<file path="src/rtl/vga_frame_reader_pkg.sv">
// -----------------------------------------------------------------------------
// vga_frame_reader_pkg
// Shared 640x480@60 Hz timing constants, the 160x120 source frame geometry,
// counter types and the per-pixel sync/visible flag bundle that is carried
// down the output pipeline.
// -----------------------------------------------------------------------------
package vga_frame_reader_pkg;

    // Horizontal timing, in pixel clocks.
    localparam int H_VISIBLE    = 640;
    localparam int H_FP         = 16;
    localparam int H_SYNC       = 96;
    localparam int H_BP         = 48;
    localparam int H_TOTAL      = H_VISIBLE + H_FP + H_SYNC + H_BP;   // 800
    localparam int H_SYNC_START = H_VISIBLE + H_FP;                   // 656
    localparam int H_SYNC_END   = H_SYNC_START + H_SYNC;              // 752, exclusive

    // Vertical timing, in lines.
    localparam int V_VISIBLE    = 480;
    localparam int V_FP         = 10;
    localparam int V_SYNC       = 2;
    localparam int V_BP         = 33;
    localparam int V_TOTAL      = V_VISIBLE + V_FP + V_SYNC + V_BP;   // 525
    localparam int V_SYNC_START = V_VISIBLE + V_FP;                   // 490
    localparam int V_SYNC_END   = V_SYNC_START + V_SYNC;              // 492, exclusive

    // Source frame buffer: each stored pixel covers a 4x4 block on screen.
    localparam int SRC_W       = 160;
    localparam int SRC_H       = 120;
    localparam int NPIXELS     = SRC_W * SRC_H;                       // 19200
    localparam int SCALE_SHIFT = 2;

    localparam int CNT_W = 10;
    typedef logic [CNT_W-1:0] cnt_t;

    // Sync levels are carried already in their active-low output polarity.
    typedef struct packed {
        logic hsync_n;
        logic vsync_n;
        logic visible;
    } vga_flags_t;

    localparam vga_flags_t FLAGS_IDLE = '{hsync_n: 1'b1, vsync_n: 1'b1, visible: 1'b0};

    // True when lo <= val < hi_excl.
    function automatic logic in_range(input cnt_t val, input int lo, input int hi_excl);
        return (val >= cnt_t'(lo)) && (val < cnt_t'(hi_excl));
    endfunction

endpackage

</file>
<file path="src/rtl/vga_timing.sv">
// -----------------------------------------------------------------------------
// vga_timing
// Free-running 800x525 raster counters and the raw (undelayed) sync and
// visible flags for the current counter position.
//
// Ports
//   pclk       in   pixel clock, rising edge
//   rst        in   asynchronous active-low reset
//   h_cnt      out  horizontal position 0..799
//   v_cnt      out  vertical position 0..524
//   line_end   out  h_cnt is 799 (next edge wraps h and steps v)
//   frame_end  out  last pixel of the frame (h=799, v=524)
//   flags      out  raw hsync_n / vsync_n / visible for (h_cnt, v_cnt)
// -----------------------------------------------------------------------------
module vga_timing
    import vga_frame_reader_pkg::*;
(
    input  logic       pclk,
    input  logic       rst,
    output cnt_t       h_cnt,
    output cnt_t       v_cnt,
    output logic       line_end,
    output logic       frame_end,
    output vga_flags_t flags
);

    cnt_t h_q, h_d;
    cnt_t v_q, v_d;

    // NOTE: every signal written in this block is given a value before any
    // branch, so no path can leave it unassigned and infer a latch.
    always_comb begin
        line_end  = (h_q == cnt_t'(H_TOTAL - 1));
        frame_end = line_end && (v_q == cnt_t'(V_TOTAL - 1));

        h_d = h_q + cnt_t'(1);
        v_d = v_q;
        if (line_end) begin
            h_d = '0;
            v_d = frame_end ? '0 : v_q + cnt_t'(1);
        end

        flags.hsync_n = !in_range(h_q, H_SYNC_START, H_SYNC_END);
        flags.vsync_n = !in_range(v_q, V_SYNC_START, V_SYNC_END);
        flags.visible = (h_q < cnt_t'(H_VISIBLE)) && (v_q < cnt_t'(V_VISIBLE));
    end

    // NOTE: state is updated with non-blocking assignments so every flop
    // samples the values from before the edge, independent of statement order.
    always_ff @(posedge pclk or negedge rst) begin
        if (!rst) begin
            h_q <= '0;
            v_q <= '0;
        end else begin
            h_q <= h_d;
            v_q <= v_d;
        end
    end

    assign h_cnt = h_q;
    assign v_cnt = v_q;

endmodule

</file>
<file path="src/rtl/vga_frame_reader.sv">
// -----------------------------------------------------------------------------
// vga_frame_reader
// Scans a 160x120 RGB111 frame buffer and displays it 4x upscaled on a
// 640x480@60 Hz VGA raster. The read address is built from a per-row base
// that steps by one source row every fourth visible line, so no multiplier
// is needed. Sync and visible flags travel through two register stages so
// they leave the block aligned with the pixel returned by the synchronous
// frame-buffer read.
//
// Ports
//   pclk         in   25 MHz pixel clock, rising edge
//   rst          in   asynchronous active-low reset
//   mem_px_addr  out  registered frame-buffer read address, 0..19199
//   mem_px_data  in   frame-buffer data, valid one pclk after mem_px_addr
//   vga_hsync    out  horizontal sync, active-low
//   vga_vsync    out  vertical sync, active-low
//   vga_r/g/b    out  RGB444 colour, forced to 0 outside the visible area
//   frame_start  out  one-pclk pulse after the counters pass h=0, v=0
// -----------------------------------------------------------------------------
module vga_frame_reader
    import vga_frame_reader_pkg::*;
#(
    parameter int AW = 15,
    parameter int DW = 3
) (
    input  logic          pclk,
    input  logic          rst,
    output logic [AW-1:0] mem_px_addr,
    input  logic [DW-1:0] mem_px_data,
    output logic          vga_hsync,
    output logic          vga_vsync,
    output logic [3:0]    vga_r,
    output logic [3:0]    vga_g,
    output logic [3:0]    vga_b,
    output logic          frame_start
);

    cnt_t       h_cnt;
    cnt_t       v_cnt;
    logic       line_end;
    logic       frame_end;
    vga_flags_t flags_raw;

    vga_timing u_timing (
        .pclk      (pclk),
        .rst       (rst),
        .h_cnt     (h_cnt),
        .v_cnt     (v_cnt),
        .line_end  (line_end),
        .frame_end (frame_end),
        .flags     (flags_raw)
    );

    logic [AW-1:0] row_base_q, row_base_d;
    logic [AW-1:0] addr_q, addr_d;
    vga_flags_t    flags_s1_q, flags_s1_d;
    vga_flags_t    flags_s2_q, flags_s2_d;
    logic          frame_start_q, frame_start_d;

    always_comb begin
        // row_base always equals (v>>2)*160 for the current visible line.
        // v_cnt[1:0]==3 with v<479 means the line about to start is a
        // multiple of 4 inside the visible area, i.e. a new source row.
        row_base_d = row_base_q;
        if (frame_end) begin
            row_base_d = '0;
        end else if (line_end && (v_cnt[1:0] == 2'b11) && (v_cnt < cnt_t'(V_VISIBLE - 1))) begin
            row_base_d = row_base_q + AW'(SRC_W);
        end

        // Outside the visible area the address parks on its last value, so
        // the frame buffer is never asked for anything beyond pixel 19199.
        addr_d = addr_q;
        if (flags_raw.visible) begin
            addr_d = row_base_q + AW'(h_cnt >> SCALE_SHIFT);
        end

        // Stage 1 lines up with the address register, stage 2 with the
        // frame buffer's read register.
        flags_s1_d = flags_raw;
        flags_s2_d = flags_s1_q;

        frame_start_d = (h_cnt == '0) && (v_cnt == '0);
    end

    always_ff @(posedge pclk or negedge rst) begin
        if (!rst) begin
            row_base_q    <= '0;
            addr_q        <= '0;
            flags_s1_q    <= FLAGS_IDLE;
            flags_s2_q    <= FLAGS_IDLE;
            frame_start_q <= 1'b0;
        end else begin
            row_base_q    <= row_base_d;
            addr_q        <= addr_d;
            flags_s1_q    <= flags_s1_d;
            flags_s2_q    <= flags_s2_d;
            frame_start_q <= frame_start_d;
        end
    end

    assign mem_px_addr = addr_q;
    assign vga_hsync   = flags_s2_q.hsync_n;
    assign vga_vsync   = flags_s2_q.vsync_n;
    assign frame_start = frame_start_q;

    // mem_px_data comes straight from the frame buffer's read register, so
    // the colour is the registered pixel gated by the registered visible
    // flag; both change on the same edge, two pclk after the counters.
    always_comb begin
        vga_r = 4'h0;
        vga_g = 4'h0;
        vga_b = 4'h0;
        if (flags_s2_q.visible) begin
            vga_r = {4{mem_px_data[2]}};
            vga_g = {4{mem_px_data[1]}};
            vga_b = {4{mem_px_data[0]}};
        end
    end

endmodule

</file>
<file path="config.mk">
export PLATFORM = asap7
export DESIGN_NAME = vga_frame_reader
export DESIGN_NICKNAME = d
export VERILOG_FILES = /design/src/rtl/vga_frame_reader_pkg.sv /design/src/rtl/vga_timing.sv /design/src/rtl/vga_frame_reader.sv
export SDC_FILE = /design/constraint.sdc
export NUM_CORES = 1
export LEC_CHECK = 0
export ABC_AREA = 1
export BUFFER_PORTS_ARGS = -buffer_cell BUFx2_ASAP7_75t_R
export CAP_MARGIN = 40
export CORE_ASPECT_RATIO = 1.1
export CORE_MARGIN = 0.75
export CORE_UTILIZATION = 45
export CORNER = WC
export CTS_BUF_LIST = BUFx4_ASAP7_75t_R BUFx8_ASAP7_75t_R
export CTS_CLUSTER_DIAMETER = 10
export DETAILED_ROUTE_END_ITERATION = 10
export HOLD_SLACK_MARGIN = 2.0
export PLACE_DENSITY = 0.65
export SLEW_MARGIN = 0
export SYNTH_ARGS = -nofsm -noshare
export SYNTH_HDL_FRONTEND = slang
export SYNTH_HIERARCHICAL = 1
export SYNTH_MINIMUM_KEEP_SIZE = 0
export SYNTH_SLANG_ARGS = --single-unit
</file>
<file path="constraint.sdc">
# times in ps, capacitances in fF
create_clock -name pclk -period 1010 [get_ports pclk]
set_clock_uncertainty 5 [all_clocks]
set_input_delay 0 -clock pclk [delete_from_list [all_inputs] [get_ports pclk]]
set_output_delay 0 -clock pclk [all_outputs]
set_load 3 [all_outputs]
</file>
======== Yosys cells after proc, flatten, opt, wreduce, memory -nomap -nowiden ========
Index checks and enable logic that the tools add are counted.
operators by class
  bitwise logic cells ..................... 0
  magnitude comparators ................... 7
  reductions and logical operators ........ 12
  add/subtract/negate cells ............... 4
  multipliers ............................. 0
  equality and inequality tests ........... 3
  multiplexer cells ....................... 7
  divide/modulo/power cells ............... 0
  shift-type cells ........................ 0
operators with widths
  kind                                                          number
  less-than comparator 10 x 9 -> 1 bit (second input constant)  3
  two-way mux 15 bit                                            2
  adder 10 x 1 -> 10 bit (second input constant)                2
  equality test 10 bit (second input constant)                  2
  zero test 10 bit                                              2
  less-than comparator 10 bit (second input constant)           2
  two-way mux 10 bit                                            2
  adder 15 x 8 -> 15 bit                                        1
  adder 15 x 8 -> 15 bit (second input constant)                1
  two-way mux 4 bit                                             3
  >= comparator 10 bit (second input constant)                  1
  >= comparator 10 x 9 -> 1 bit (second input constant)         1
  logical AND 1 bit                                             7
  equality test 2 bit (second input constant)                   1
  zero test 1 bit                                               2
  nonzero test 2 bit                                            1
word-level totals
  memory bits (writable) .................. 0
  memories kept ........................... 0
  logic and storage cells ................. 44
  latch bits .............................. 0
  bits in read-only memories .............. 0
  input bits .............................. 5
  bits in registers ....................... 57
  output and inout bits ................... 30

======== Longest topological paths before layout ========
Gate-level depths: netlist of run 1.
  depth in word-level cells ............... 5
  mapped depth ............................ 10
  depth with buffers taken out ............ 10

======== Hierarchy ========
Netlist of run 1, hierarchy kept.
modules (own cells, without submodules)
  module            sequential area each (µm²)  area an instance (µm²)  cells an instance  times used
  vga_frame_reader  12.131                      29.379                  230                1
  vga_timing        7.582                       19.304                  131                1

======== Worst setup path before layout of run 1 ========
OpenSTA, ideal clock, no wires.
  kind .................................... reg-to-reg
  start ................................... reg u_timing.h_q[6] (netlist: u_timing/h_cnt[6])
  end ..................................... reg row_base_q[12]
  library setup time ...................... 38.8 ps
  cell stages (with the launch flop) ...... 11
  buffers on the path ..................... 0
  required time ........................... 966.2 ps
  period minus slack after synthesis ...... 556.4 ps
  arrival time ............................ 512.6 ps
  setup slack ............................. 453.6 ps
  cell sequence ........................... DFFASRHQNx1 > AND2x4 > NAND3x2 > NOR2x2 > INVx8 > NOR2x2 > INVx1 > OAI21x1 > INVx2 > NAND2x1 > OAI21x1
between the ends
  elaborated cells on any way between the ends .. 6
  those cells by class .................... eq/ne (1); mux (1); reduce/logical (4)
RTL lines
  what                                                      RTL line                RTL
  start, declared                                           vga_timing.sv:27        cnt_t h_q, h_d;
  start signal, assigned                                    vga_timing.sv:52        h_q <= '0;
  start signal, assigned                                    vga_timing.sv:55        h_q <= h_d;
  equality test 10 bit (*)                                  vga_timing.sv:33        line_end = (h_q == cnt_t'(H_TOTAL - 1));
  via line_end                                              vga_frame_reader.sv:40  logic line_end;
  logical AND 1 bit (*)                                     vga_timing.sv:34        frame_end = line_end && (v_q == cnt_t'(V_TOTAL - 1));
  via frame_end                                             vga_frame_reader.sv:41  logic frame_end;
  two-way mux 15 bit or nonzero test 2 bit (tied branches)  --
  end signal, assigned                                      vga_frame_reader.sv:94  row_base_q <= row_base_d;
  end, declared                                             vga_frame_reader.sv:54  logic [AW-1:0] row_base_q, row_base_d;
The timed path passes the listed nets; every way through them passes the cells marked *.
A chain may end at the register's enable or synchronous reset.

==> flow_summary.yaml, run 1 <==
global_route:
  grt.m2_usage_pct: 15.5
  grt.busiest_layer: "M2"
  grt_util_m4_pct: 1.80
  grt_pass1_vias: 2869
  grt_use_total_pct: 6.99
  use_m3_pct: 15.1
  grt_pass1_wl_um: 1300
  grt_max_degree: 29
  grt_overflow: 0
routing:
  drt-m2-wl_um: 307
  wl_per_cell_um: 1.46
  first_pass_iters: 3
  drt-vias-per-instance: 5.73
  wl_m4_um: 46
  drt_iter0_markers: 44
  drc: 0
  drt-total-wl_um: 763
  ant_nets: 0
  vias: 2986
  wl_m3_um: 396
timing:
  rsz0062_at_grt: "false"
  setup_viol: 0
  fin_ws_ps: 402
  fmax_ghz: 1.65
  hold_violations: 0
  period_share_pct: 60.2
  slew_headroom_pct: 37.6
  finalMaxSlewViolations: 0
  worst_pin_slew_ps: 200
  finalSetupTns_ps: 0
  finalCriticalPeriod_ps: 608
place:
  place_congestion: 0.551
  place.port_buffers: 34
  hpwl_um: 612
  dpl_worst_slack_ps: 410
layout:
  antenna_cells: 0
  area_growth_syn_to_layout_pct: 13.6
  nNetsFinal: 445
  drive_gt1_share_pct: 23.1
yosys:
  synth_compound_area_share_pct: 13.5
  synthCells: 361
  synth_warnings: 33
  yosysSeqAreaShare_pct: 40.5
  synth_top_area_cell: "DFFASRHQNx1"
  synth_comb_area_leader: "simple AND/OR/NAND/NOR gates"
  yosys.area_share.simple_pct: 30.4
  ys_ff_latch: 52
  synth_xor_area_share_pct: 4.61
  synthTopCellsByArea: "DFFASRHQNx1 (40%), NOR2x1 (7.9%), INVx1 (6.2%)"
  yosys.area_share.adder_pct: 0
  avgSynthCellArea_um2: 0.135
  yosysTopAreaCellShare_pct: 40.5
  syn-cell-area_um2: 48.7
  synth_cell_types: 35
clock_network:
  cts_tree: "built"
  clkLatencyLatePin_ps: 85
  cts_buffers: 5
  clkTransAtPathRegs_ps: 43
  cts.sink_count: 52
  clock_path_buffers: 2
  cts_root_buf: "BUFx4"
  htree_levels: 2
  cts.repair.resized: 0
setup_path:
  crit_required_ps: 1055
  cp-end-kind: "register"
  crit_type: "register to register"
  crit_arrival_ps: 652
  cp_max_fo: 28
  crit_path_start_kind: "register"
die:
  core_area_um2: 107
  io_pins: 35
  std_cell_rows: 40
  die_w_um: 11.4
  die_h_um: 12.4
  initial_utilization_pct: 45.6
  dieArea_um2: 142
pwr:
  p_leak_nw: 615
  power.density_mw_per_mm2: 1030
  ir_worst_vdd_v: 0.000627
  total_power_mw: 0.0570
run:
  drv_cap: 0
hold_path:
  hp-class: "input port to async pin"
run_status:
  status: "complete, no violations"
[through the flow]
stage                     hold slack, ps  instances  area [µm²]  util, %
after floorplan                    -47.8        411        50.9        -
after global placement              34.5        509        54.3     50.8
after detailed placement            36.0        509        54.3     50.8
after CTS                           18.7        521        55.3     51.8
after global routing                22.1        521        55.3     51.8
final                               14.1        521        55.3     51.8
[worst max-delay path, cell delays in order, from the launching register on]
cell and delay (ps):
DFFASRHQNx1 125, INVx2 31, AND3x1 36, AND2x2 41
INVx1 27, AND4x1 46, BUFx2 106, INVx1 72
OR3x1 63, OAI21x1 14
[cells by family (layout without fill, tap and decap cells)]
logic type | after synthesis | count (layout)
other | 2 | 52
DFF | 52 | 52
and+or+nand+nor | 137 | 137
AOI/OAI and AO/OA | 60 | 60
buffers and inverters | 96 | 126
xor gates and xnor gates | 14 | 14
[flip-flops by register name, summed over array words and instances (netlist names)]
signal / flops
row_base_q: 10
u_timing/v_cnt: 10
flags_s1_q: 3
flags_s2_q: 1
frame_start: 1
vga_hsync: 1
u_timing/h_cnt: 10
vga_vsync: 1
mem_px_addr: 15
[final timing paths]
path | from | endpoint | slack, ps | cells after the start
worst max-delay path | u_timing/v_cnt[6] | mem_px_addr[5] | 402 | 9
worst min-delay path | rst | u_timing/v_cnt[5] | 14 | 5
worst max register to register | u_timing/v_cnt[6] | mem_px_addr[5] | 402 | 9
worst min register to register | flags_s1_q[1] | vga_vsync | 63 | 1
max in group asynchronous | rst | flags_s1_q[2] | 902 | 5
min in group pclk | flags_s1_q[1] | vga_vsync | 63 | 1
[where the power goes]
part,leakage (nW),switching (mW),internal [mW]
Clock,11.7,0.0148,0.00896
Combinational,496,0.00302,0.000897
Sequential,108,0,0.0287
[what timing repair did]
item	in CTS	in global routing
endpoints found under the hold margin	24	0
hold buffers	4	0
setup buffers	0	0
[layer usage]
layer	part of all wire, %	vias to the layer above
M1	-	1208
M2	40	1669
M3	52	93
M4	6.0	16
M5	1.7	0
M6	0	0
M7	0	-
[placed cells by master, fill, tap and decap left out, types with 9 or more instances in the layout]
cell         Yosys  layout
DFFASRHQNx1     52      52
AOI21x1         13      13
INVx1           69      69
BUFx2           11      39
AND3x1          11      11
NAND3x1         15      15
NAND2x1         25      25
TIEHIx1          2      52
AND2x2           9       9
OAI21x1         20      20
AO21x1          17      17
XOR2x2          14      14
NOR2x1          44      44
[cell usage after synthesis]
master and count:
AOI22x1 1, BUFx3 3, NAND3x2 3, NOR2x1 44, BUFx4f 2, OR3x1 6, NOR2x2 6, XOR2x2 14
AND5x1 2, INVx2 7, AND2x4 2, AND3x1 11, AO21x1 17, NAND3x1 15, AOI211x1 1, AOI21x1 13
OR2x2 1, DFFASRHQNx1 52, NAND2x1 25, NOR3x1 2, NAND2x2 2, AO21x2 1, INVx8 1, INVx5 1
BUFx6f 2, BUFx2 11, AND4x1 7, AND2x2 9, TIEHIx1 2, NOR3x2 1, OA21x2 5, INVx1 69
OR2x4 1, OAI22x1 2, OAI21x1 20
[final cells by class]
type,count,area (µm²)
inverter,78,3.67
fill,589,51.4
tap,80,2.33
clock inverter,2,0.131
tie,52,2.27
clock buffer,6,0.612
sequential,52,19.7
timing repair buffer,40,2.93
multi-input combinational,211,23.6
Note: power is estimated with default switching activity, not from simulation.
==> inputs of run 2 (changes only) <==
PLACE_DENSITY = 0.67   (was 0.65)
clock period = 530 ps   (was 1010 ps; I/O delays follow)
==> flow_summary.yaml, run 2 (synthesized netlist as in run 1, its figures left out) <==
routing:
  wl_per_cell_um: 1.46
  drc: 0
  first_pass_iters: 3
  drt-vias-per-instance: 5.76
  drt-total-wl_um: 776
  vias: 3063
  drt_iter0_markers: 83
  ant_nets: 0
clock_network:
  cts_buffers: 5
  cts.sink_count: 52
  holdBufCountCts: 5
  clkLatencyLatePin_ps: 84
  clock_path_buffers: 2
  clkTransAtPathRegs_ps: 42
  cts_tree: "built"
  cts_setup_buffers: 0
  cts.repair.resized: 0
  htree_levels: 2
  cts_root_buf: "BUFx4"
setup_path:
  cp_max_fo: 27
  startpoint: "u_timing/v_cnt[5]"
  cpPeakStageDelay_ps: 114
  reg2reg_from: "u_timing/v_cnt[5]"
  worst-path-buf-inv: 3
  cp-end-kind: "register"
  slowest_stage: "DFFASRHQNx1"
  crit_required_ps: 581
  critical_path.most_common_cell: "AND2x2"
  crit_arrival_ps: 541
  crit_type: "register to register"
  crit_family: "simple AND/OR/NAND/NOR gates"
  crit_path_start_kind: "register"
  path_cells: "INVx2 > AND3x1 > AND2x2 > INVx1 > AND4x1 > BUFx5 > AND2x2 > AO21x2"
timing:
  period_share_pct: 92.5
  rsz0062_at_grt: "false"
  fin_ws_ps: 39.8
  worst_pin_slew_ps: 177
  hold_violations: 0
  fmax_ghz: 2.04
  slew_headroom_pct: 44.6
  finalMaxSlewViolations: 0
  setup_viol: 0
  finalSetupTns_ps: 0
  finalCriticalPeriod_ps: 490
hold_path:
  hp-class: "input port to async pin"
die:
  io_pins: 35
  die_h_um: 12.4
  core_area_um2: 107
  die_w_um: 11.4
  std_cell_rows: 40
  dieArea_um2: 142
  initial_utilization_pct: 45.6
global_route:
  grt_pass1_wl_um: 1320
  grt_overflow: 0
  grt_use_total_pct: 7.11
  grt_pass1_vias: 2844
  grt_max_degree: 28
place:
  place.port_buffers: 34
  place_congestion: 0.549
  dpl_worst_slack_ps: 43.3
  hpwl_um: 607
pwr:
  ir_worst_vdd_v: 0.00100
  p_leak_nw: 641
  power.density_mw_per_mm2: 2010
layout:
  mostFrequentLayoutCells: "INVx1 (68), DFFASRHQNx1 (52), TIEHIx1 (52), BUFx2 (50), NOR2x1 (44)"
  antenna_cells: 0
  nNetsFinal: 457
  largest_reg_flops: 15
  drive_gt1_share_pct: 25.2
  final_common_cell: "INVx1"
  area_growth_syn_to_layout_pct: 15.7
run_status:
  status: "complete, no violations"
run:
  drv_cap: 0
==> run 2: through the flow <==
stage / cell area (µm²) / total power, mW / utilization, % / instances / hold slack, ps
after floorplan: 50.9 / 0.0616 / - / 411 / -47.8
after global placement: 55.1 / 0.0644 / 51.6 / 520 / 48.9
after detailed placement: 55.1 / 0.0644 / 51.6 / 520 / 49.7
after CTS: 56.3 / 0.115 / 52.8 / 532 / 4.58
after global routing: 56.3 / 0.118 / 52.8 / 532 / 7.16
final: 56.3 / 0.113 / 52.8 / 532 / 2.43
==> run 2: power breakdown <==
group	total, mW	internal (mW)	switching, mW
clock network	0.0502	0.0233	0.0269
logic	0.00819	0.00178	0.00589
registers	0.0549	0.0548	0
total	0.113	0.0799	0.0328
==> run 2: final timing paths <==
path	end	slack (ps)	depth (start not counted)
worst max-delay path	mem_px_addr[11]	40	8
worst min-delay path	vga_hsync	2	5
worst max register to register	mem_px_addr[11]	40	8
worst min register to register	vga_hsync	62	1
max in group asynchronous	u_timing/v_cnt[0]	437	5
min in group pclk	vga_hsync	62	1
==> run 2: tightest hold or removal path, cell delays in order <==
cell	delay, ps
BUFx2	19
BUFx2	23
BUFx2	23
BUFx2	28
BUFx2	42
==> run 2: area by class of cell <==
| type | instances | area, µm² |
|---|---|---|
| fill | 591 | 50.4 |
| sequential | 52 | 19.7 |
| clock buffer | 7 | 0.860 |
| tie | 52 | 2.27 |
| inverter | 78 | 3.69 |
| tap | 80 | 2.33 |
| multi-input combinational | 211 | 23.6 |
| timing repair buffer | 52 | 3.85 |
==> run 2: routing by layer <==
metal | track usage, % | routed length (µm)
M4 | 1.80 | 61
M7 | 0 | 0
M3 | 14.5 | 384
M2 | 16.7 | 316
M5 | 1.60 | 13
M6 | 0 | 0
